[src/rtl/bootrom_loader_pkg.sv]
// Shared types and constants for the boot ROM in-system loader.
package bootrom_loader_pkg;

    typedef enum logic [2:0] {
        ST_IDLE,
        ST_LEN0,
        ST_LEN1,
        ST_DATA,
        ST_CSUM
    } state_t;

    localparam logic [1:0] ERR_NONE = 2'd0;
    localparam logic [1:0] ERR_CSUM = 2'd1;
    localparam logic [1:0] ERR_LEN  = 2'd2;
    localparam logic [1:0] ERR_TMO  = 2'd3;

    localparam logic [7:0] SYNC_BYTE_DEF = 8'h5A;

    // Bits needed to represent v (minimum 1); shared with the boot ROM sizing.
    function automatic int unsigned clogb2(input int unsigned v);
        int unsigned r;
        int unsigned t;
        r = 0;
        t = v;
        while (t > 0) begin
            r = r + 1;
            t = t >> 1;
        end
        if (r == 0) r = 1;
        return r;
    endfunction

endpackage

[src/rtl/bootrom_loader_timeout_cnt.sv]
// Idle counter: cleared to zero, counts enabled clocks, flags the limit.
module loader_timeout_cnt
    import bootrom_loader_pkg::*;
#(
    parameter int unsigned LIMIT = 1000000
) (
    input  logic clk,
    input  logic rst,
    input  logic en,
    input  logic clr,
    output logic tc_c
);

    localparam int unsigned CW = clogb2(LIMIT);

    logic [CW-1:0] cnt;

    // Terminal count fires on the clock that would bring the count to LIMIT.
    assign tc_c = en && !clr && (cnt == CW'(LIMIT - 1));

    // Count idle clocks; any clear reloads zero.
    always_ff @(posedge clk) begin
        if (rst || clr) begin
            cnt <= '0;
        end else if (en && !tc_c) begin
            cnt <= cnt + CW'(1);
        end
    end

endmodule

[src/rtl/bootrom_loader.sv]
// Framed byte-stream programmer driving the boot ROM write port.
module bootrom_loader
    import bootrom_loader_pkg::*;
#(
    parameter int unsigned RAM_DEPTH   = 65536,
    parameter int unsigned TIMEOUT_CYC = 1000000,
    parameter logic [7:0]  SYNC_BYTE   = SYNC_BYTE_DEF,
    localparam int unsigned AW         = clogb2(RAM_DEPTH - 1)
) (
    input  logic          clk,
    input  logic          rst,
    input  logic          rx_valid,
    input  logic [7:0]    rx_data,
    output logic          rx_ready,
    output logic          wen,
    output logic [AW-1:0] waddr,
    output logic [31:0]   wdata,
    output logic          busy,
    output logic          done,
    output logic          err,
    output logic [1:0]    err_code
);

    state_t        state_q, state_d;
    logic [7:0]    len_lo_q, len_lo_d;
    logic [15:0]   len_q, len_d;
    logic [AW-1:0] widx_q, widx_d;
    logic [1:0]    bcnt_q, bcnt_d;
    logic [23:0]   asm_q, asm_d;
    logic [7:0]    csum_q, csum_d;
    logic          wen_d, busy_d, done_d, err_d;
    logic [AW-1:0] waddr_d;
    logic [31:0]   wdata_d;
    logic [1:0]    code_d;
    logic          acc;
    logic          tmo_tc;
    logic [15:0]   len_rx;

    // The loader sustains one byte per clock, so it never back-pressures.
    assign rx_ready = 1'b1;
    assign acc      = rx_valid;
    assign len_rx   = {rx_data, len_lo_q};

    // Inter-byte idle watchdog; only armed while a frame is open.
    loader_timeout_cnt #(
        .LIMIT (TIMEOUT_CYC)
    ) u_tmo (
        .clk  (clk),
        .rst  (rst),
        .en   (state_q != ST_IDLE),
        .clr  (acc || (state_q == ST_IDLE)),
        .tc_c (tmo_tc)
    );

    // Frame parser: next state, word assembly, checksum and write strobes.
    always_comb begin
        state_d  = state_q;
        len_lo_d = len_lo_q;
        len_d    = len_q;
        widx_d   = widx_q;
        bcnt_d   = bcnt_q;
        asm_d    = asm_q;
        csum_d   = csum_q;
        wen_d    = 1'b0;
        waddr_d  = waddr;
        wdata_d  = wdata;
        busy_d   = busy;
        done_d   = 1'b0;
        err_d    = 1'b0;
        code_d   = err_code;

        case (state_q)
            ST_IDLE: begin
                if (acc && (rx_data == SYNC_BYTE)) begin
                    state_d = ST_LEN0;
                    busy_d  = 1'b1;
                    csum_d  = 8'd0;
                    widx_d  = '0;
                    bcnt_d  = 2'd0;
                end
            end
            ST_LEN0: begin
                if (acc) begin
                    len_lo_d = rx_data;
                    state_d  = ST_LEN1;
                end
            end
            ST_LEN1: begin
                if (acc) begin
                    len_d = len_rx;
                    if (32'(len_rx) > RAM_DEPTH) begin
                        state_d = ST_IDLE;
                        err_d   = 1'b1;
                        code_d  = ERR_LEN;
                        busy_d  = 1'b0;
                    end else if (len_rx == 16'd0) begin
                        state_d = ST_CSUM;
                    end else begin
                        state_d = ST_DATA;
                    end
                end
            end
            ST_DATA: begin
                if (acc) begin
                    csum_d = csum_q + rx_data;
                    bcnt_d = bcnt_q + 2'd1;
                    case (bcnt_q)
                        2'd0: asm_d[7:0]   = rx_data;
                        2'd1: asm_d[15:8]  = rx_data;
                        2'd2: asm_d[23:16] = rx_data;
                        default: begin
                            wen_d   = 1'b1;
                            waddr_d = widx_q;
                            wdata_d = {rx_data, asm_q};
                            widx_d  = widx_q + AW'(1);
                            if ((32'(widx_q) + 32'd1) == 32'(len_q)) begin
                                state_d = ST_CSUM;
                            end
                        end
                    endcase
                end
            end
            ST_CSUM: begin
                if (acc) begin
                    state_d = ST_IDLE;
                    busy_d  = 1'b0;
                    if (rx_data == csum_q) begin
                        done_d = 1'b1;
                        code_d = ERR_NONE;
                    end else begin
                        err_d  = 1'b1;
                        code_d = ERR_CSUM;
                    end
                end
            end
            default: state_d = ST_IDLE;
        endcase

        // Watchdog abort; only possible on a clock with no byte, so no write is pending.
        if (tmo_tc) begin
            state_d = ST_IDLE;
            wen_d   = 1'b0;
            done_d  = 1'b0;
            err_d   = 1'b1;
            code_d  = ERR_TMO;
            busy_d  = 1'b0;
        end
    end

    // State and registered outputs; reset cancels any pending write.
    always_ff @(posedge clk) begin
        if (rst) begin
            state_q  <= ST_IDLE;
            len_lo_q <= 8'd0;
            len_q    <= 16'd0;
            widx_q   <= '0;
            bcnt_q   <= 2'd0;
            asm_q    <= 24'd0;
            csum_q   <= 8'd0;
            wen      <= 1'b0;
            waddr    <= '0;
            wdata    <= 32'd0;
            busy     <= 1'b0;
            done     <= 1'b0;
            err      <= 1'b0;
            err_code <= ERR_NONE;
        end else begin
            state_q  <= state_d;
            len_lo_q <= len_lo_d;
            len_q    <= len_d;
            widx_q   <= widx_d;
            bcnt_q   <= bcnt_d;
            asm_q    <= asm_d;
            csum_q   <= csum_d;
            wen      <= wen_d;
            waddr    <= waddr_d;
            wdata    <= wdata_d;
            busy     <= busy_d;
            done     <= done_d;
            err      <= err_d;
            err_code <= code_d;
        end
    end

endmodule
[config.mk]
export PLATFORM = ihp-sg13g2
export DESIGN_NAME = bootrom_loader
export DESIGN_NICKNAME = d
export VERILOG_FILES = /design/src/rtl/bootrom_loader_pkg.sv /design/src/rtl/bootrom_loader_timeout_cnt.sv /design/src/rtl/bootrom_loader.sv
export SDC_FILE = /design/constraint.sdc
export NUM_CORES = 1
export LEC_CHECK = 0
export BUFFER_PORTS_ARGS = -buffer_cell sg13g2_buf_2
export CORE_MARGIN = 24
export CORE_UTILIZATION = 41
export CTS_CLUSTER_SIZE = 4
export DETAILED_ROUTE_END_ITERATION = 6
export SYNTH_ARGS = -nofsm -noshare
export SYNTH_HDL_FRONTEND = slang
export SYNTH_SLANG_ARGS = --single-unit
[constraint.sdc]
create_clock -name clk -period 1.85 [get_ports clk]
set_input_delay 0.555 -clock clk [delete_from_list [all_inputs] [get_ports clk]]
set_output_delay 0.555 -clock clk [all_outputs]
set_load 0.05 [all_outputs]
[ihp-sg13g2_excerpts/config.mk]
# Some lines of ihp-sg13g2/config.mk
# A value set with ?= is a default, which the design's own settings replace.
export DONT_USE_CELLS += \
sg13g2_lgcp_1 \
sg13g2_sighold \
sg13g2_slgcp_1 \
sg13g2_dfrbp_2
export IO_PLACER_V ?= Metal2
export IO_PLACER_H ?= Metal3
export CORE_MARGIN ?= 17.5
export PLACE_DENSITY ?= 0.65
export MIN_ROUTING_LAYER    ?= Metal2
export MAX_ROUTING_LAYER    ?= Metal5
[ihp-sg13g2_excerpts/tech.lef]
# Some lines of ihp-sg13g2/lef/sg13g2_tech.lef
LAYER Metal1
  TYPE ROUTING ;
  DIRECTION HORIZONTAL ;
  PITCH 0.42 ;
  WIDTH 0.16 ;
END Metal1
LAYER Metal2
  TYPE ROUTING ;
  DIRECTION VERTICAL ;
  PITCH 0.48 ;
  WIDTH 0.20 ;
END Metal2
LAYER Metal3
  TYPE ROUTING ;
  DIRECTION HORIZONTAL ;
  PITCH 0.42 ;
  WIDTH 0.20 ;
END Metal3
LAYER Metal4
  TYPE ROUTING ;
  DIRECTION VERTICAL ;
  PITCH 0.48 ;
  WIDTH 0.20 ;
END Metal4
LAYER Metal5
  TYPE ROUTING ;
  DIRECTION HORIZONTAL ;
  PITCH 0.42 ;
  WIDTH 0.20 ;
END Metal5
# Some lines of ihp-sg13g2/lef/sg13g2_stdcell.lef
SITE CoreSite
  CLASS CORE ;
  SIZE 0.48 BY 3.78 ;
END CoreSite
[ihp-sg13g2_excerpts/setRC.tcl]
# Some lines of ihp-sg13g2/setRC.tcl
# Resistance in kohm and capacitance in pF, per um of wire. Final timing uses extracted values instead.
set_layer_rc -layer Metal2 -resistance 2.53519E-03 -capacitance 1.69121E-04
set_layer_rc -layer Metal3 -resistance 1.54329E-03 -capacitance 1.82832E-04
set_layer_rc -layer Metal4 -resistance 6.31424E-04 -capacitance 1.66454E-04
set_layer_rc -layer Metal5 -resistance 6.84051E-04 -capacitance 8.57431E-05
set_wire_rc -signal -resistance 2.07259E-03 -capacitance 1.73072E-04
set_wire_rc -clock -resistance 2.48603E-03 -capacitance 1.44812E-04
[ihp-sg13g2_excerpts/cells.lib]
/* Excerpt of the cell library that the flow read, with its values unchanged. Cells: for some kinds
   of gate, the type with the most instances after synthesis of the first run. It also covers part
   of the worst setup path after synthesis of the first run. Delay tables are given for some arcs of
   that path, cut to the rows and columns near its slews and loads. Of an arc's conditions, only
   those that set its delay on the path are kept. Further tables are examples, with their first few
   index points only. Everything else is left out. */
/* ihp-sg13g2/lib/sg13g2_stdcell_typ_1p20V_25C.lib */
library (sg13g2_stdcell_typ_1p20V_25C) {
  delay_model : table_lookup;
  capacitive_load_unit (1,pf);
  leakage_power_unit : "1pW";
  time_unit : "1ns";
  voltage_unit : "1V";
  input_threshold_pct_fall : 50;
  input_threshold_pct_rise : 50;
  nom_temperature : 25;
  nom_voltage : 1.2;
  output_threshold_pct_fall : 50;
  output_threshold_pct_rise : 50;
  slew_lower_threshold_pct_fall : 20;
  slew_lower_threshold_pct_rise : 20;
  slew_upper_threshold_pct_fall : 80;
  slew_upper_threshold_pct_rise : 80;
  operating_conditions (sg13g2_stdcell_typ_1p20V_25C) {
    process : 1;
    temperature : 25;
    voltage : 1.2;
  }
  power_lut_template (POWER_7x7ds1) {
    variable_1 : input_transition_time;
    variable_2 : total_output_net_capacitance;
  }
  lu_table_template (TIMING_DELAY_7x7ds1) {
    variable_1 : input_net_transition;
    variable_2 : total_output_net_capacitance;
  }
  power_lut_template (passive_POWER_7x1ds1) {
    variable_1 : input_transition_time;
  }
  cell (sg13g2_a21oi_1) {
    area : 9.072;
    cell_leakage_power : 114.477;
    pin (Y) {
      direction : "output";
      function : "!((A1*A2)+B1)";
      max_capacitance : 0.3;
    }
    pin (A1) {
      direction : "input";
      capacitance : 0.00301392;
      rise_capacitance : 0.00298592;
      fall_capacitance : 0.00304192;
    }
    pin (A2) {
      direction : "input";
      capacitance : 0.00304949;
      rise_capacitance : 0.00309582;
      fall_capacitance : 0.00300316;
    }
    pin (B1) {
      direction : "input";
      capacitance : 0.00287829;
      rise_capacitance : 0.0029488;
      fall_capacitance : 0.00280779;
    }
  }
  cell (sg13g2_and2_1) {
    area : 9.072;
    pin (X) {
      direction : "output";
      function : "(A*B)";
      max_capacitance : 0.3;
      timing () {
        related_pin : "B";
        timing_sense : positive_unate;
        timing_type : combinational;
        cell_fall (TIMING_DELAY_7x7ds1) {
          index_1 ("0.0966, 0.174");
          index_2 ("0.001, 0.0234");
          values ( \
            "0.0973659, 0.155017", \
            "0.120862, 0.179861" \
          );
        }
      }
    }
    pin (A) {
      direction : "input";
      capacitance : 0.00254256;
      rise_capacitance : 0.00254437;
      fall_capacitance : 0.00254074;
    }
    pin (B) {
      direction : "input";
      capacitance : 0.00253612;
      rise_capacitance : 0.0025895;
      fall_capacitance : 0.00248274;
    }
  }
  cell (sg13g2_buf_4) {
    area : 14.5152;
    pin (X) {
      direction : "output";
      function : "A";
      max_capacitance : 1.2;
      timing () {
        related_pin : "A";
        timing_sense : positive_unate;
        timing_type : combinational;
        cell_fall (TIMING_DELAY_7x7ds1) {
          index_1 ("0.0186, 0.0966, 0.174");
          index_2 ("0.001, 0.0936, 0.156");
          values ( \
            "0.0624446, 0.126646, 0.162059", \
            "0.0998451, 0.165055, 0.200625", \
            "0.124525, 0.191821, 0.227359" \
          );
        }
      }
    }
    pin (A) {
      direction : "input";
      capacitance : 0.00370215;
      rise_capacitance : 0.0038592;
      fall_capacitance : 0.00354511;
    }
  }
  cell (sg13g2_dfrbpq_1) {
    area : 48.9888;
    cell_leakage_power : 510.516;
    pin (Q) {
      direction : "output";
      function : "IQ";
      max_capacitance : 0.3;
    }
    pin (CLK) {
      direction : "input";
      capacitance : 0.00276968;
      rise_capacitance : 0.00296935;
      fall_capacitance : 0.00253673;
      internal_power () {
        rise_power (passive_POWER_7x1ds1) {
          index_1 ("0.0186, 0.0966, 0.174");
          values ( \
            "0.0110468, 0.0106605, 0.0106869" \
          );
        }
      }
    }
    pin (D) {
      direction : "input";
      capacitance : 0.00141962;
      rise_capacitance : 0.00140953;
      fall_capacitance : 0.00142972;
    }
    pin (RESET_B) {
      direction : "input";
      capacitance : 0.00508666;
      rise_capacitance : 0.00509659;
      fall_capacitance : 0.00507838;
    }
    ff (IQ,IQN) {
      clear : "RESET_B'";
      clocked_on : "CLK";
      next_state : "D";
    }
  }
  cell (sg13g2_nand2_1) {
    area : 7.2576;
    cell_leakage_power : 81.2456;
    pin (Y) {
      direction : "output";
      function : "!(A*B)";
      max_capacitance : 0.3;
      internal_power () {
        related_pin : "B";
        rise_power (POWER_7x7ds1) {
          index_1 ("0.0186, 0.0966, 0.174");
          index_2 ("0.001, 0.0234");
          values ( \
            "0.00191815, 0.00206323", \
            "0.00176814, 0.00192937", \
            "0.00188254, 0.00186873" \
          );
        }
      }
    }
    pin (A) {
      direction : "input";
      capacitance : 0.00288593;
      rise_capacitance : 0.00292764;
      fall_capacitance : 0.00284422;
    }
    pin (B) {
      direction : "input";
      capacitance : 0.00297812;
      rise_capacitance : 0.00309603;
      fall_capacitance : 0.0028602;
    }
  }
  cell (sg13g2_nand4_1) {
    area : 10.8864;
    pin (Y) {
      direction : "output";
      function : "!(A*B*C*D)";
      max_capacitance : 0.3;
      timing () {
        related_pin : "C";
        timing_sense : negative_unate;
        timing_type : combinational;
        cell_fall (TIMING_DELAY_7x7ds1) {
          index_1 ("0.0966, 0.174");
          index_2 ("0.001, 0.0234");
          values ( \
            "0.10484, 0.287102", \
            "0.122763, 0.31317" \
          );
        }
      }
    }
    pin (A) {
      direction : "input";
      capacitance : 0.00287103;
      rise_capacitance : 0.00290247;
      fall_capacitance : 0.00283958;
    }
    pin (B) {
      direction : "input";
      capacitance : 0.00301034;
      rise_capacitance : 0.00310698;
      fall_capacitance : 0.00291369;
    }
    pin (C) {
      direction : "input";
      capacitance : 0.00302907;
      rise_capacitance : 0.00313842;
      fall_capacitance : 0.00291972;
    }
    pin (D) {
      direction : "input";
      capacitance : 0.00299934;
      rise_capacitance : 0.00312127;
      fall_capacitance : 0.00287742;
    }
  }
  cell (sg13g2_nor2_1) {
    area : 7.2576;
    cell_leakage_power : 82.9235;
    pin (Y) {
      direction : "output";
      function : "!(A+B)";
      max_capacitance : 0.3;
    }
    pin (A) {
      direction : "input";
      capacitance : 0.00304068;
      rise_capacitance : 0.00301218;
      fall_capacitance : 0.00306918;
    }
    pin (B) {
      direction : "input";
      capacitance : 0.00291906;
      rise_capacitance : 0.00299277;
      fall_capacitance : 0.00284534;
    }
  }
  cell (sg13g2_nor4_1) {
    area : 10.8864;
    pin (Y) {
      direction : "output";
      function : "!(A+B+C+D)";
      max_capacitance : 0.3;
      timing () {
        related_pin : "C";
        timing_sense : negative_unate;
        timing_type : combinational;
        cell_rise (TIMING_DELAY_7x7ds1) {
          index_1 ("0.0186, 0.0966");
          index_2 ("0.001, 0.0234");
          values ( \
            "0.0976314, 0.364548", \
            "0.121566, 0.390387" \
          );
        }
      }
    }
    pin (A) {
      direction : "input";
      capacitance : 0.00298675;
      rise_capacitance : 0.0029524;
      fall_capacitance : 0.00302109;
    }
    pin (B) {
      direction : "input";
      capacitance : 0.003003;
      rise_capacitance : 0.00299387;
      fall_capacitance : 0.00301212;
    }
    pin (C) {
      direction : "input";
      capacitance : 0.00297233;
      rise_capacitance : 0.00298617;
      fall_capacitance : 0.00295848;
    }
    pin (D) {
      direction : "input";
      capacitance : 0.00283259;
      rise_capacitance : 0.00292446;
      fall_capacitance : 0.00274073;
    }
  }
  cell (sg13g2_o21ai_1) {
    area : 9.072;
    pin (Y) {
      direction : "output";
      function : "!((A1+A2)*B1)";
      max_capacitance : 0.3;
      timing () {
        related_pin : "B1";
        timing_sense : negative_unate;
        timing_type : combinational;
        when : "(!A1 * A2)";
        cell_fall (TIMING_DELAY_7x7ds1) {
          index_1 ("0.0186, 0.0966, 0.174");
          index_2 ("0.001, 0.0234");
          values ( \
            "0.0305325, 0.125421", \
            "0.0513187, 0.164905", \
            "0.0623565, 0.198658" \
          );
        }
      }
    }
    pin (A1) {
      direction : "input";
      capacitance : 0.00337155;
      rise_capacitance : 0.00346418;
      fall_capacitance : 0.00327892;
    }
    pin (A2) {
      direction : "input";
      capacitance : 0.0033406;
      rise_capacitance : 0.00352754;
      fall_capacitance : 0.00315366;
    }
    pin (B1) {
      direction : "input";
      capacitance : 0.00320963;
      rise_capacitance : 0.00329962;
      fall_capacitance : 0.00311964;
    }
  }
}
# Word-level counts from Yosys, hierarchy flattened
# Index checks and enable logic that the tools add are counted.
# word_totals
regBits	151
inputBits	11
output_inout_bits	55
elab_cells	106
# classes
add_sub_neg	5
eq_ne	17
mux	32
bitwise	4
n_reduce_logical	31
# op_table
cell	count
2-to-1 mux 16 bit	3
case mux 16 bit (2 select lines)	1
2-to-1 mux 3 bit	8
adder 20 x 1 -> 20 bit, second input constant	1
equality test 20 bit, second input constant	1
AND reduction 3 bit	6
adder 16 x 1 -> 17 bit, second input constant	1
equality test 17 x 16 -> 1 bit	1
adder 16 x 1 -> 16 bit, second input constant	1
zero test 16 bit	1
2-to-1 mux 8 bit	2
case mux 8 bit (2 select lines)	1
case mux 3 bit (5 select lines)	1
!= test 2 bit, second input constant	6
2-to-1 mux 2 bit	5
2-to-1 mux 1 bit	9
adder 8 bit	1
equality test 8 x 7 -> 1 bit, second input constant	1
equality test 8 bit	1
nonzero test 2 bit	4
OR reduction 4 bit	2
AND reduction 7 bit	1
equality test 3 x 2 -> 1 bit, second input constant	2
AND reduction 2 bit	3
other kinds (18)	26

# Longest topological paths before layout
# Gate-level depths: netlist of the first run.
# logic_depth
ltp_word	7
mapped_depth	12
mapped_depth_nobuf	8

# By module
# Synthesis of the first run repeated with hierarchy kept, for this count alone.
# unflattened
cells_unflattened	940
hier_area_um2	14652.8
# by_module_without_submodules
module	instances	cells_per_inst	area_per_inst_um2	seq_area_each_um2
bootrom_loader	1	824	12658.8	6417.5
loader_timeout_cnt	1	116	1994.0	979.8

# Worst setup path before layout of the first run
# No wires, ideal clock.
# synth_path
path_type	input port to flip-flop
from	input rx_data[7]
to	register widx_q[8]
setup_time_ns	0.125
arrival_ns	1.587
required_time_ns	1.725
slack_ns	0.138
path_stages	10
path_buffers	3
path_cell_list	buf_4 > nor4_1 > nand4_1 > and2_1 > buf_4 > nor2_2 > nor2_2 > buf_8 > o21ai_1 > o21ai_1
# synth_between
elab_chain_len	4
# synth_rtl
element	line	text
from (decl)	bootrom_loader.sv:13	input logic [7:0] rx_data,
equality test 8 x 7 -> 1 bit	bootrom_loader.sv:74	if (acc && (rx_data == SYNC_BYTE)) begin
logical AND 1 bit	bootrom_loader.sv:74	
!= test 2 x 1 -> 1 bit (no source line)	--	
AND reduction 4 bit (no source line)	--	
to (signal assigned)	bootrom_loader.sv:171	widx_q <= widx_d;
to (decl)	bootrom_loader.sv:27	logic [AW-1:0] widx_q, widx_d;
# No other way between the ends.
# A chain may end at the register's enable or synchronous reset.

# Final worst setup path of the first run
# layout_path
from	register widx_q[0]
to	register state_q[1]
# layout_between
elab_chain_len	4
# layout_rtl
element	line	text
adder 16 x 1 -> 17 bit	bootrom_loader.sv:116	if ((32'(widx_q) + 32'd1) == 32'(len_q)) begin
equality test 17 x 16 -> 1 bit	bootrom_loader.sv:116	
!= test 2 bit (no source line)	--	
AND reduction 7 bit (no source line)	--	
to (signal assigned)	bootrom_loader.sv:168	state_q <= state_d;
to (decl)	bootrom_loader.sv:24	state_t state_q, state_d;
# No other way between the ends.

# Use of the excerpt's cells after synthesis of the first run
# synth_cells_by_type
cell_type	count	total_area_um2
nand2_1	211	1531.4
dfrbpq_1	151	7397.3
a21oi_1	126	1143.1
nor2_1	58	420.9
o21ai_1	47	426.4
nand4_1	15	163.3
nor4_1	14	152.4
and2_1	11	99.8
buf_4	6	87.1
types not in the excerpt (27)	273	2968.2
all cells	912	14389.9

# Slew, load and delay along the worst setup path after synthesis of the first run
# No wires, ideal clock.
# synth_path_start
path_type	input port to flip-flop
input_arrival_ns	0.5550
# synth_arcs
cell_type	arc	edges	in_slew_ns	fanout	load_pF	cell_delay_ns	out_arrival_ns
buf_4	A to X	fall to fall	0.0000	10	0.0315	0.0746	0.6296
nor4_1	C to Y	fall to rise	0.0381	2	0.0060	0.1638	0.7934
nand4_1	C to Y	rise to fall	0.1634	4	0.0115	0.2091	1.0025
and2_1	B to X	fall to fall	0.1722	1	0.0036	0.1270	1.1295
buf_4	A to X	fall to fall	0.0274	7	0.0237	0.0824	1.2120
nor2_2	A to Y	fall to rise	0.0332	3	0.0119	0.0768	1.2888
nor2_2	B to Y	rise to fall	0.0695	6	0.0236	0.0736	1.3624
buf_8	A to X	fall to fall	0.0530	10	0.0324	0.0906	1.4530
o21ai_1	A1 to Y	fall to rise	0.0287	1	0.0033	0.0867	1.5396
o21ai_1	B1 to Y	rise to fall	0.0730	1	0.0014	0.0471	1.5868
# synth_path_end
arrival_ns	1.5868
required_time_ns	1.7249
slack_ns	0.1381

==> impl_metrics.env, run 1 <==
export IMPL_place_inst=1157
export IMPL_drtPass1Iterations=5
export IMPL_cts_buffers=49
export IMPL_drt_iter0_drc=313
export IMPL_r2r_end="state_q[1]$_SDFFE_PP0P_"
export IMPL_tapCellCount=0
export IMPL_worstPathArrival_ns=1.87
export IMPL_diodes=0
export IMPL_worstHoldStart="asm_q[17]$_SDFFE_PP0P_"
export IMPL_dpl_hpwl_um=20700
export IMPL_postCtsSetupRepairBufs=0
export IMPL_synth_area_leader_cell="dfrbpq_1"
export IMPL_clk_pin_slew_worst_paths_ns=0.03
export IMPL_cts_sinks=151
export IMPL_powerDensity_nw_per_um2=466
export IMPL_fin_crit_sh_pct=87.9
export IMPL_die_h_um=235
export IMPL_antenna_found_initial=0
export IMPL_cts_path_max_buffers=3
export IMPL_crit_required_ns=2.09
export IMPL_drc=0
export IMPL_chipWidth_um=235
export IMPL_ys_seq_area_share_pct=51.4
export IMPL_gp_congestion=0.507
export IMPL_start_util_pct=42.4
export IMPL_rsz0062_at_grt="false"
export IMPL_grt_first_pass_wirelength_um=43400
export IMPL_ys_ff_latch=151
export IMPL_die_area_um2=55400
export IMPL_worstSetupPathType="flip-flop to flip-flop"
export IMPL_fin_setup_tns_ns=0
export IMPL_core_area_um2=34000
export IMPL_nNetsFinal=1219
export IMPL_drv_slew=0
export IMPL_syn_area_um2=14400
export IMPL_portBuffers=64
export IMPL_highest_layer="Metal4"
export IMPL_crit_reg2reg_launch="widx_q[0]$_SDFFE_PP0P_"
export IMPL_wl_metal2_um=14600
export IMPL_drv_fanout=1
export IMPL_rr_worst_depth=8
export IMPL_yosys_cell_types_count=36
export IMPL_wl_metal3_um=11900
export IMPL_maxCapViolCount=0
export IMPL_critPathCaptureType="flip-flop"
export IMPL_start_kind="flip-flop"
export IMPL_crit_end="state_q[1]$_SDFFE_PP0P_"
export IMPL_hold_violations=0
export IMPL_max_freq_mhz=615
export IMPL_period_needed_ns=1.63
export IMPL_grt_pass1_vias=6926
export IMPL_pin_count=66
export IMPL_cts_root_buf="buf_8"
export IMPL_grt_util_all_layers_pct=6.65
export IMPL_finalClockSkew_ns=0.0108
export IMPL_drt_total_wl_um=26800
export IMPL_ir_drop_v=0.0181
export IMPL_overflow=0
export IMPL_syn_inst=912
export IMPL_min_path_type="flip-flop to flip-flop"
export IMPL_yosysWarnings=1
export IMPL_synthTopCellsByArea="dfrbpq_1 (51%), nand2_1 (11%), a21oi_1 (7.9%), o21ai_1 (3.0%), nor2_1 (2.9%)"
export IMPL_routedWlPerCell_um=22.1
export IMPL_startpoint="widx_q[0]$_SDFFE_PP0P_"
export IMPL_worst_pin_slew_ns=0.388
export IMPL_wl_metal4_um=393
export IMPL_fin_cells=1215
export IMPL_ff2ff_setup_slack_ns=0.22
export IMPL_antenna_left=0
export IMPL_ys_flop_type="dfrbpq_1"
export IMPL_ctsHoldBuffers=0
export IMPL_cp_max_fo=5
export IMPL_grt_max_degree=17
export IMPL_cts_max_level=5
export IMPL_clk_latency_ns=0.37
export IMPL_synth_top_cell_area_share_pct=51.4
export IMPL_leakagePower_uw=1.09
export IMPL_drive_above_1_share_pct=11.9
export IMPL_cts_tree="built"
export IMPL_synth_area_per_cell_um2=15.8
export IMPL_syn2layout_area_growth_pct=23.6
export IMPL_setup_viol=0
export IMPL_status="finished, violations left"
export IMPL_fin_util_pct=52.4
export IMPL_cts_resized=0
export IMPL_whs_path_depth=2
export IMPL_max_slew_margin_rel_pct=84.5
export IMPL_vias_per_cell=5.43
export IMPL_violations="max-fanout violations"
export IMPL_vias=6601
export IMPL_row_count=48
==> stage by stage <==
step | worst slack (ns) | total power, µW | cell area [µm²] | hold slack (ns)
4_1_cts | 0.125 | 8330 | 17800 | 0.298
3_5_place_dp | 0.0216 | 4610 | 16200 | 0.291
6_report | 0.225 | 8280 | 17800 | 0.294
3_3_place_gp | 0.0330 | 4610 | 16200 | 0.286
5_1_grt | 0.0366 | 8510 | 17800 | 0.311
2_1_floorplan | 0.138 | 4560 | 15500 | 0.273
==> area by class of cell <==
cell class                 instances  area, µm²
fill                            1947      16200
sequential                       151       7400
multi-input combinational        666       6210
clock buffer                      49       1500
timing repair buffer             170       1420
tie                              152       1100
inverter                          18       99.8
clock inverter                     9       49.0
==> critical path: stages, from the launching register on <==
cell,delay (ns)
dfrbpq_1,0.18
buf_2,0.10
and4_1,0.18
and4_1,0.22
xnor2_1,0.09
nor4_1,0.24
nand4_1,0.20
nor4_1,0.22
nor4_2,0.07
==> synthesized netlist by cell type (14+ instances only) <==
cell type  instances
nand2_1          211
dfrbpq_1         151
a21oi_1          126
nor2_1            58
buf_1             57
o21ai_1           47
nor2b_1           21
nand2b_1          20
xor2_1            18
inv_1             17
nand3_1           17
mux2_1            16
xnor2_1           16
nand4_1           15
nor3_1            15
nor4_1            14
==> registers in the layout, indices dropped and copies added, names as in the netlist <==
| name | count |
|---|---|
| waddr | 16 |
| busy | 1 |
| wdata | 32 |
| len_lo_q | 8 |
| err_code | 2 |
| state_q | 3 |
| asm_q | 24 |
| u_tmo.cnt | 20 |
| widx_q | 16 |
| csum_q | 8 |
| wen | 1 |
| err | 1 |
| bcnt_q | 2 |
| len_q | 16 |
| done | 1 |
==> metal layers <==
layer / track usage [%] / up-vias
Metal5: 0 / -
Metal4: 0 / 0
Metal3: 10.6 / 74
Metal2: 16.6 / 2904
Metal1: - / 3623
==> kinds of logic (layout without fill, tap and decap cells) <==
group | after synthesis | in the layout | share of synthesized area (%)
AO/OA/AOI/OAI | 183 | 183 | 11.8
XOR/XNOR | 34 | 34 | 3.43
buffers and inverters | 94 | 246 | 5.50
flip-flops | 151 | 151 | 51.4
multiplexers | 16 | 16 | 2.02
other | 1 | 152 | 0.0504
AND/OR/NAND/NOR | 433 | 433 | 25.8
==> where the power goes <==
part	switching, µW	internal, µW
registers	1.01	4430
logic	114	34.8
clock network	1130	2580
==> layout by cell type (no fill, tap or decap), types with 7 or more instances in the layout <==
master    count
tiehi       152
nor2_1       58
mux2_1       16
nor4_1       13
a21oi_1     126
nand2b_1     20
nand3_1      17
xor2_1       18
and2_1       11
buf_1        92
buf_16       16
inv_1        26
nand4_1      15
nor2b_1      21
xnor2_1      16
nand2_1     211
nor3_1       15
o21ai_1      47
or2_1        13
buf_8        36
dfrbpq_1    151
nor4_2        7
buf_2        74
==> worst min-delay path by stage <==
stage | to
global route | waddr[8]$_SDFFE_PP0P_
floorplan | wdata[0]$_SDFFE_PP0P_
detailed placement | asm_q[1]$_SDFFE_PP0P_
finish | wdata[17]$_SDFFE_PP0P_
global placement | wdata[23]$_SDFFE_PP0P_
CTS | waddr[6]$_SDFFE_PP0P_
Note: power is estimated with default switching activity, not from simulation.
==> run 2: changes to the inputs <==
--- a/config.mk
+++ b/config.mk
@@ -10,6 +10,7 @@
 export CORE_UTILIZATION = 41
 export CTS_CLUSTER_SIZE = 4
 export DETAILED_ROUTE_END_ITERATION = 6
+export PLACE_DENSITY = 0.56
 export SYNTH_ARGS = -nofsm -noshare
 export SYNTH_HDL_FRONTEND = slang
 export SYNTH_SLANG_ARGS = --single-unit
==> run 2 against run 1 <==
Net effect:
- the flow still finishes with violations (max-fanout violations)
- wire length is 4.0% higher
- utilization is 0.18 points higher
- maximum frequency is 0.66% lower
- via count is 0.76% lower
- non-clock buffer count is 4 higher
- final area is 0.35% higher
- clock skew hardly changed
- hold slack hardly changed
- die area stayed put
- combinational power hardly changed
- flip-flop and latch count stayed put
- power hardly changed
- critical endpoint is now state_q[0]$_SDFFE_PP0P_
- largest power group unchanged
==> impl_metrics.env, run 2 (synthesis gave the netlist of run 1 again) <==
export IMPL_grt_pass1_vias=6808
export IMPL_setup_viol=0
export IMPL_max_slew_margin_rel_pct=87.4
export IMPL_cpMostUsedCell="nor4_2"
export IMPL_rsz0062_at_grt="false"
export IMPL_holdWs_ns=0.293
export IMPL_diodes=0
export IMPL_clk_pin_slew_worst_paths_ns=0.02
export IMPL_max_freq_mhz=611
export IMPL_vias_per_cell=5.37
export IMPL_drt_total_wl_um=27900
export IMPL_cts_root_buf="buf_8"
export IMPL_routedWlPerCell_um=22.9
export IMPL_grt_util_all_layers_pct=6.83
export IMPL_dp_slack_ns=0.0354
export IMPL_antenna_left=0
export IMPL_ctsHoldBuffers=0
export IMPL_slowest_stage="dfrbpq_1"
export IMPL_grt_first_pass_wirelength_um=44100
export IMPL_start_kind="flip-flop"
export IMPL_drive_above_1_share_pct=12.5
export IMPL_setup_ws_ns=0.214
export IMPL_reg_top3="wdata (32), asm_q (24), u_tmo.cnt (20)"
export IMPL_antenna_found_initial=0
export IMPL_portBuffers=64
export IMPL_hold_violations=0
export IMPL_powerDensity_nw_per_um2=464
export IMPL_fin_setup_tns_ns=0
export IMPL_worstSetupPathType="flip-flop to flip-flop"
export IMPL_die_area_um2=55400
export IMPL_vias=6551
export IMPL_worstPathArrival_ns=1.89
export IMPL_start_util_pct=42.4
export IMPL_cts_tree="built"
export IMPL_core_area_um2=34000
export IMPL_nFillCells=2006
export IMPL_top_register="wdata"
export IMPL_path_cells="nand4_1 -> buf_1 -> nor4_2 -> mux2_1 -> nor4_2 -> and4_1 -> nand3_1 -> a21o_1"
export IMPL_largest_register_ffs=32
export IMPL_finalClockSkew_ns=0.0103
export IMPL_crit_required_ns=2.10
export IMPL_violations="max-fanout violations"
export IMPL_pin_count=66
export IMPL_dpl_hpwl_um=21800
export IMPL_syn2layout_area_growth_pct=24.0
export IMPL_period_needed_ns=1.64
export IMPL_ir_drop_v=0.0172
export IMPL_total_power_uw=8280
export IMPL_drc=0
export IMPL_cts_max_level=5
export IMPL_row_count=48
export IMPL_cts_path_max_buffers=3
export IMPL_overflow=0
export IMPL_min_path_type="flip-flop to flip-flop"
export IMPL_drv_fanout=1
export IMPL_cts_sinks=151
export IMPL_drtPass1Iterations=4
export IMPL_cts_buffers=49
export IMPL_critPathCaptureType="flip-flop"
export IMPL_drt_iter0_drc=255
export IMPL_cp_max_fo=4
export IMPL_leakagePower_uw=1.08
export IMPL_slowest_delay_ns=0.21
export IMPL_nNetsFinal=1223
export IMPL_grt_max_degree=17
export IMPL_layout_cells_most_common="nand2_1"
export IMPL_clk_latency_ns=0.37
export IMPL_die_h_um=235
export IMPL_worst_pin_slew_ns=0.316
export IMPL_tapCellCount=0
export IMPL_drv_slew=0
export IMPL_chipWidth_um=235
export IMPL_maxCapViolCount=0
export IMPL_fin_crit_sh_pct=88.4
export IMPL_status="finished, violations left"
export IMPL_layout_common_cells="nand2_1 (211), tiehi (152), dfrbpq_1 (151), a21oi_1 (126), buf_1 (89)"
export IMPL_gp_congestion=0.507
-- run 2: cell count changes in the layout (fill, tap and decap cells not counted) --
cell / previous run / this run
buf_1: 92 / 89
buf_2: 74 / 79
buf_4: 1 / 2
buf_8: 36 / 37
-- run 2: final cells by class --
class,instances,area (µm²),share of cell area (%)
Clock inverter,9,49.0,0.275
Sequential cell,151,7400,41.5
Multi-Input combinational cell,666,6210,34.8
Clock buffer,49,1500,8.43
Timing Repair Buffer,174,1490,8.33
Tie cell,152,1100,6.18
Inverter,18,99.8,0.559
-- run 2: power by group --
part	internal, µW	switching [µW]
Combinational	36.1	114
Sequential	4430	1.06
Clock	2580	1120
-- run 2: layer usage --
metal	wire (µm)	up-vias	track usage, %
Metal5	0	-	0
Metal3	12700	63	11.4
Metal4	380	0	0.127
Metal1	-	3638	-
Metal2	14800	2850	16.3
-- run 2: path summary, 6_finish.rpt --
kind	start	endpoint	slack [ns]	cells past startpoint
worst max-delay path	widx_q[3]$_SDFFE_PP0P_	state_q[0]$_SDFFE_PP0P_	0.21	8
worst min-delay path	waddr[4]$_SDFFE_PP0P_	waddr[4]$_SDFFE_PP0P_	0.29	2
worst max register to register	widx_q[3]$_SDFFE_PP0P_	state_q[0]$_SDFFE_PP0P_	0.21	8
worst min register to register	waddr[4]$_SDFFE_PP0P_	waddr[4]$_SDFFE_PP0P_	0.29	2
-- run 2: metrics by stage --
| stage | util [%] | std cells | instance area [µm²] |
|---|---|---|---|
| floorplan | - | 1063 | 15500 |
| global placement | 47.9 | 1161 | 16300 |
| detailed placement | 47.9 | 1161 | 16300 |
| CTS | 52.5 | 1219 | 17800 |
| finish | 52.5 | 1219 | 17800 |
| global route | 52.5 | 1219 | 17800 |
-- run 2: critical path, delay by kind of cell, from the launching register on --
family / cells / cell delay (ns)
AND/OR/NAND/NOR: 5 / 0.84
flip-flops: 1 / 0.21
multiplexers: 1 / 0.21
AO/OA/AOI/OAI: 1 / 0.14
buffers and inverters: 1 / 0.13
-- run 2: what timing repair did --
| action | CTS | global route |
|---|---|---|
| setup buffers | 0 | 0 |
| setup endpoints to repair | 0 | 2 |
| gates resized for setup | 0 | 1 |
| endpoints found under the hold margin | 0 | 0 |
==> run 3: changes to the inputs <==
--- a/config.mk
+++ b/config.mk
@@ -5,12 +5,13 @@
 export SDC_FILE = /design/constraint.sdc
 export NUM_CORES = 1
 export LEC_CHECK = 0
+export ABC_AREA = 1
 export BUFFER_PORTS_ARGS = -buffer_cell sg13g2_buf_2
 export CORE_MARGIN = 24
 export CORE_UTILIZATION = 41
 export CTS_CLUSTER_SIZE = 4
 export DETAILED_ROUTE_END_ITERATION = 6
-export PLACE_DENSITY = 0.56
+export PLACE_DENSITY = 0.57
 export SYNTH_ARGS = -nofsm -noshare
 export SYNTH_HDL_FRONTEND = slang
 export SYNTH_SLANG_ARGS = --single-unit
==> run 3 against run 2 <==
Net effect:
- the run still ends with max-fanout violations unresolved
- first-iteration DRC count down 39%
- area after synthesis shrank 10%
- cell count shrank 3.6%
- flip-flop and latch count did not move
- hold slack lost 0.0063 ns
- clock-buffer cell count stayed put
- largest cell class unchanged
- maximum frequency fell by 9.1%
- sequential power grew 6.3%
- clock skew decreased by 0.0054 ns
- global-route usage fell by 0.32 points
- clock power barely moved
- die area is 8.1% lower
==> impl_metrics.env, run 3 <==
export IMPL_netlist_top_cells_count="dfrbpq_1 (151), a21oi_1 (124), o21ai_1 (123), inv_1 (117), nand2_1 (84)"
export IMPL_yosys_cell_types_count=24
export IMPL_leakagePower_uw=0.944
export IMPL_ys_seq_area_share_pct=57.2
export IMPL_cts_buffers=49
export IMPL_cts_tree="built"
export IMPL_worstHoldStart="asm_q[1]$_SDFFE_PP0P_"
export IMPL_syn2layout_area_growth_pct=31.8
export IMPL_drtPass1Iterations=6
export IMPL_status="finished, violations left"
export IMPL_cts_sinks=151
export IMPL_crit_required_ns=2.10
export IMPL_fin_area_um2=17000
export IMPL_rsz0062_at_grt="true"
export IMPL_synth_top_cell_area_share_pct=57.2
export IMPL_fin_crit_sh_pct=97.3
export IMPL_cts_max_level=5
export IMPL_nNetsFinal=1179
export IMPL_ctsHoldBuffers=0
export IMPL_synth_area_leader_cell="dfrbpq_1"
export IMPL_syn_inst=816
export IMPL_largest_register_ffs=32
export IMPL_die_h_um=226
export IMPL_ir_drop_v=0.0189
export IMPL_vias=6000
export IMPL_worstPathArrival_ns=2.05
export IMPL_row_count=46
export IMPL_top_register="wdata"
export IMPL_routedWlPerCell_um=20.9
export IMPL_diodes=0
export IMPL_fin_util_pct=55.2
export IMPL_synth_most_common_cell="dfrbpq_1"
export IMPL_synthTopCellsByArea="dfrbpq_1 (57%), a21oi_1 (8.7%), o21ai_1 (8.6%), inv_1 (4.9%), nand2_1 (4.7%)"
export IMPL_gp_congestion=0.493
export IMPL_syn_area_um2=12900
export IMPL_min_to="asm_q[1]$_SDFFE_PP0P_"
export IMPL_grt_first_pass_wirelength_um=38500
export IMPL_powerDensity_nw_per_um2=533
export IMPL_vias_per_cell=5.11
export IMPL_layout_common_cells="tiehi (152), dfrbpq_1 (145), a21oi_1 (124), inv_1 (123), o21ai_1 (123)"
export IMPL_yosysWarnings=1
export IMPL_drt_iter0_drc=155
export IMPL_max_freq_mhz=556
export IMPL_violations="max-fanout violations"
export IMPL_ff2ff_setup_slack_ns=0.05
export IMPL_wl_metal3_um=10900
export IMPL_synthXorXnorAreaFrac_pct=2.69
export IMPL_die_area_um2=50900
export IMPL_chipWidth_um=226
export IMPL_slowest_stage="dfrbpq_2"
export IMPL_setup_viol=0
export IMPL_cts_root_buf="buf_8"
export IMPL_fin_setup_tns_ns=0
export IMPL_clk_pin_slew_worst_paths_ns=0.03
export IMPL_path_cells="nand2_2 -> nor3_2 -> buf_2 -> buf_1 -> xnor2_1 -> nand2_1 -> nand2_1 -> nor2_2 -> nand2_2 -> nor2_2 -> nand2_1 -> nor2_2 -> nand2_2 -> nor2_2 -> nand3_1 -> nor2_2 -> nand2_2 -> nand2_2 -> nand2_2 -> nand2_2 -> nor2b_2"
export IMPL_crit_reg2reg_launch="widx_q[1]$_SDFFE_PP0P_"
export IMPL_whs_path_depth=2
export IMPL_place_area_um2=15200
export IMPL_drc=0
export IMPL_hold_violations=0
export IMPL_worstSetupPathType="flip-flop to flip-flop"
export IMPL_cts_path_max_buffers=3
export IMPL_clk_latency_ns=0.37
export IMPL_tapCellCount=0
export IMPL_slowest_delay_ns=0.20
export IMPL_drv_slew=0
export IMPL_synth_area_per_cell_um2=15.9
export IMPL_dpl_hpwl_um=18500
export IMPL_reg_top3="wdata (32), asm_q (24), u_tmo.cnt (20)"
export IMPL_antenna_found_initial=0
export IMPL_grt_util_all_layers_pct=6.51
export IMPL_cpMostUsedCell="nand2_2"
export IMPL_core_area_um2=30900
export IMPL_cp_max_fo=3
export IMPL_start_util_pct=41.9
export IMPL_drive_above_1_share_pct=16.3
export IMPL_yosys_area_share_simple_pct=14.5
export IMPL_wl_metal4_um=280
export IMPL_crit_family="simple AND/OR/NAND/NOR gates"
export IMPL_period_needed_ns=1.80
export IMPL_crit_buf_inv=2
export IMPL_r2r_end="state_q[0]$_SDFFE_PP0P_"
export IMPL_grt_pass1_vias=6237
export IMPL_grt_max_degree=17
export IMPL_wl_metal2_um=13300
export IMPL_ys_ff_latch=151
export IMPL_synthMuxAreaShare_pct=0
export IMPL_overflow=0
export IMPL_pin_count=66
export IMPL_critPathCaptureType="flip-flop"
export IMPL_synth_compound_area_share_pct=17.6
export IMPL_max_slew_margin_rel_pct=87.3
export IMPL_min_path_type="flip-flop to flip-flop"
export IMPL_worst_pin_slew_ns=0.319
export IMPL_rr_worst_depth=21
export IMPL_antenna_left=0
export IMPL_portBuffers=64
export IMPL_drv_fanout=1
export IMPL_drt_total_wl_um=24500
export IMPL_layout_cells_most_common="tiehi"
export IMPL_synth_comb_area_leader="compound AO/OA/AOI/OAI gates"
export IMPL_finalClockSkew_ns=0.00498
export IMPL_maxCapViolCount=0
export IMPL_start_kind="flip-flop"
export IMPL_ys_flop_type="dfrbpq_1"
## run 3: changes by cell type after synthesis, moves of 8 or more
| cell | change |
|---|---|
| nand2b_1 | -18 |
| nor2b_1 | -16 |
| mux2_1 | -16 |
| nand2_2 | +9 |
| or2_1 | -13 |
| and2_1 | -11 |
| nand3_1 | +8 |
| nand2_1 | -127 |
| nor2_1 | -10 |
| xor2_1 | -11 |
| inv_1 | +100 |
| o21ai_1 | +76 |
| buf_2 | -8 |
## run 3: timing repair
action | 4_1_cts | 5_1_grt
setup buffers | 21 | 9
pin swaps | 4 | 17
cloned | 0 | 0
setup endpoints to repair | 3 | 8
resized for setup | 3 | 37
## run 3: how the worst max path moves through the flow
stage / start / endpoint / slack [ns] / depth (start not counted)
2_1_floorplan: widx_q[0]$_SDFFE_PP0P_ / state_q[0]$_SDFFE_PP0P_ / -0.005 / 18
3_3_place_gp: widx_q[0]$_SDFFE_PP0P_ / state_q[0]$_SDFFE_PP0P_ / -0.08 / 20
3_5_place_dp: widx_q[0]$_SDFFE_PP0P_ / state_q[0]$_SDFFE_PP0P_ / -0.1 / 20
4_1_cts: widx_q[1]$_SDFFE_PP0P_ / state_q[0]$_SDFFE_PP0P_ / 0.006 / 16
5_1_grt: widx_q[1]$_SDFFE_PP0P_ / state_q[0]$_SDFFE_PP0P_ / -0.13 / 21
6_report: widx_q[1]$_SDFFE_PP0P_ / state_q[0]$_SDFFE_PP0P_ / 0.05 / 21
## run 3: area by class of cell
class	instances	area (µm²)
tie cells	152	1100
fillers	1802	13800
repair buffers	201	1750
inverters	117	642
clock inverters	9	49.0
clock buffers	49	1500
multi-input cells	496	4590
flip-flops and latches	151	7410
## run 3: kinds of logic after synthesis
family,Yosys count
compound gates,250
simple gates,222
buf+inv,168
flops,151
xor+xnor,24
other cells,1
## run 3: report_power, final
| group | switching (µW) | internal (µW) | total [µW] |
|---|---|---|---|
| Sequential | 64.0 | 4650 | 4710 |
| Combinational | 447 | 227 | 674 |
| Clock | 1130 | 2580 | 3700 |
| Total | 1640 | 7450 | 9090 |
## run 3: per-stage QoR
stage	setup slack (ns)	total power, µW	std cells	hold WS, ns
2_1_floorplan	-0.00472	5210	967	0.262
3_3_place_gp	-0.0781	5400	1090	0.275
3_5_place_dp	-0.0987	5400	1092	0.281
4_1_cts	0.00557	9130	1171	0.289
5_1_grt	-0.135	9420	1175	0.296
6_report	0.0499	9090	1175	0.287
## run 3: worst reg2reg max path, stage by stage (launching register included)
cell and delay, ns:
dfrbpq_2 0.20, nand2_2 0.06, nor3_2 0.11, buf_2 0.12
buf_1 0.09, xnor2_1 0.09, nand2_1 0.06, nand2_1 0.07
nor2_2 0.07, nand2_2 0.06, nor2_2 0.05, nand2_1 0.06
nor2_2 0.06, nand2_2 0.05, nor2_2 0.05, nand3_1 0.09
nor2_2 0.08, nand2_2 0.07, nand2_2 0.05, nand2_2 0.07
nand2_2 0.04, nor2b_2 0.09
## run 3: routing by layer
metal   vias to the layer above  share of wire [%]  GRT usage (%)
Metal1                     3352                  -              -
Metal4                        0                1.1              0
Metal5                        -                  0              0
Metal2                     2595                 54           15.7
Metal3                       53                 45           10.8
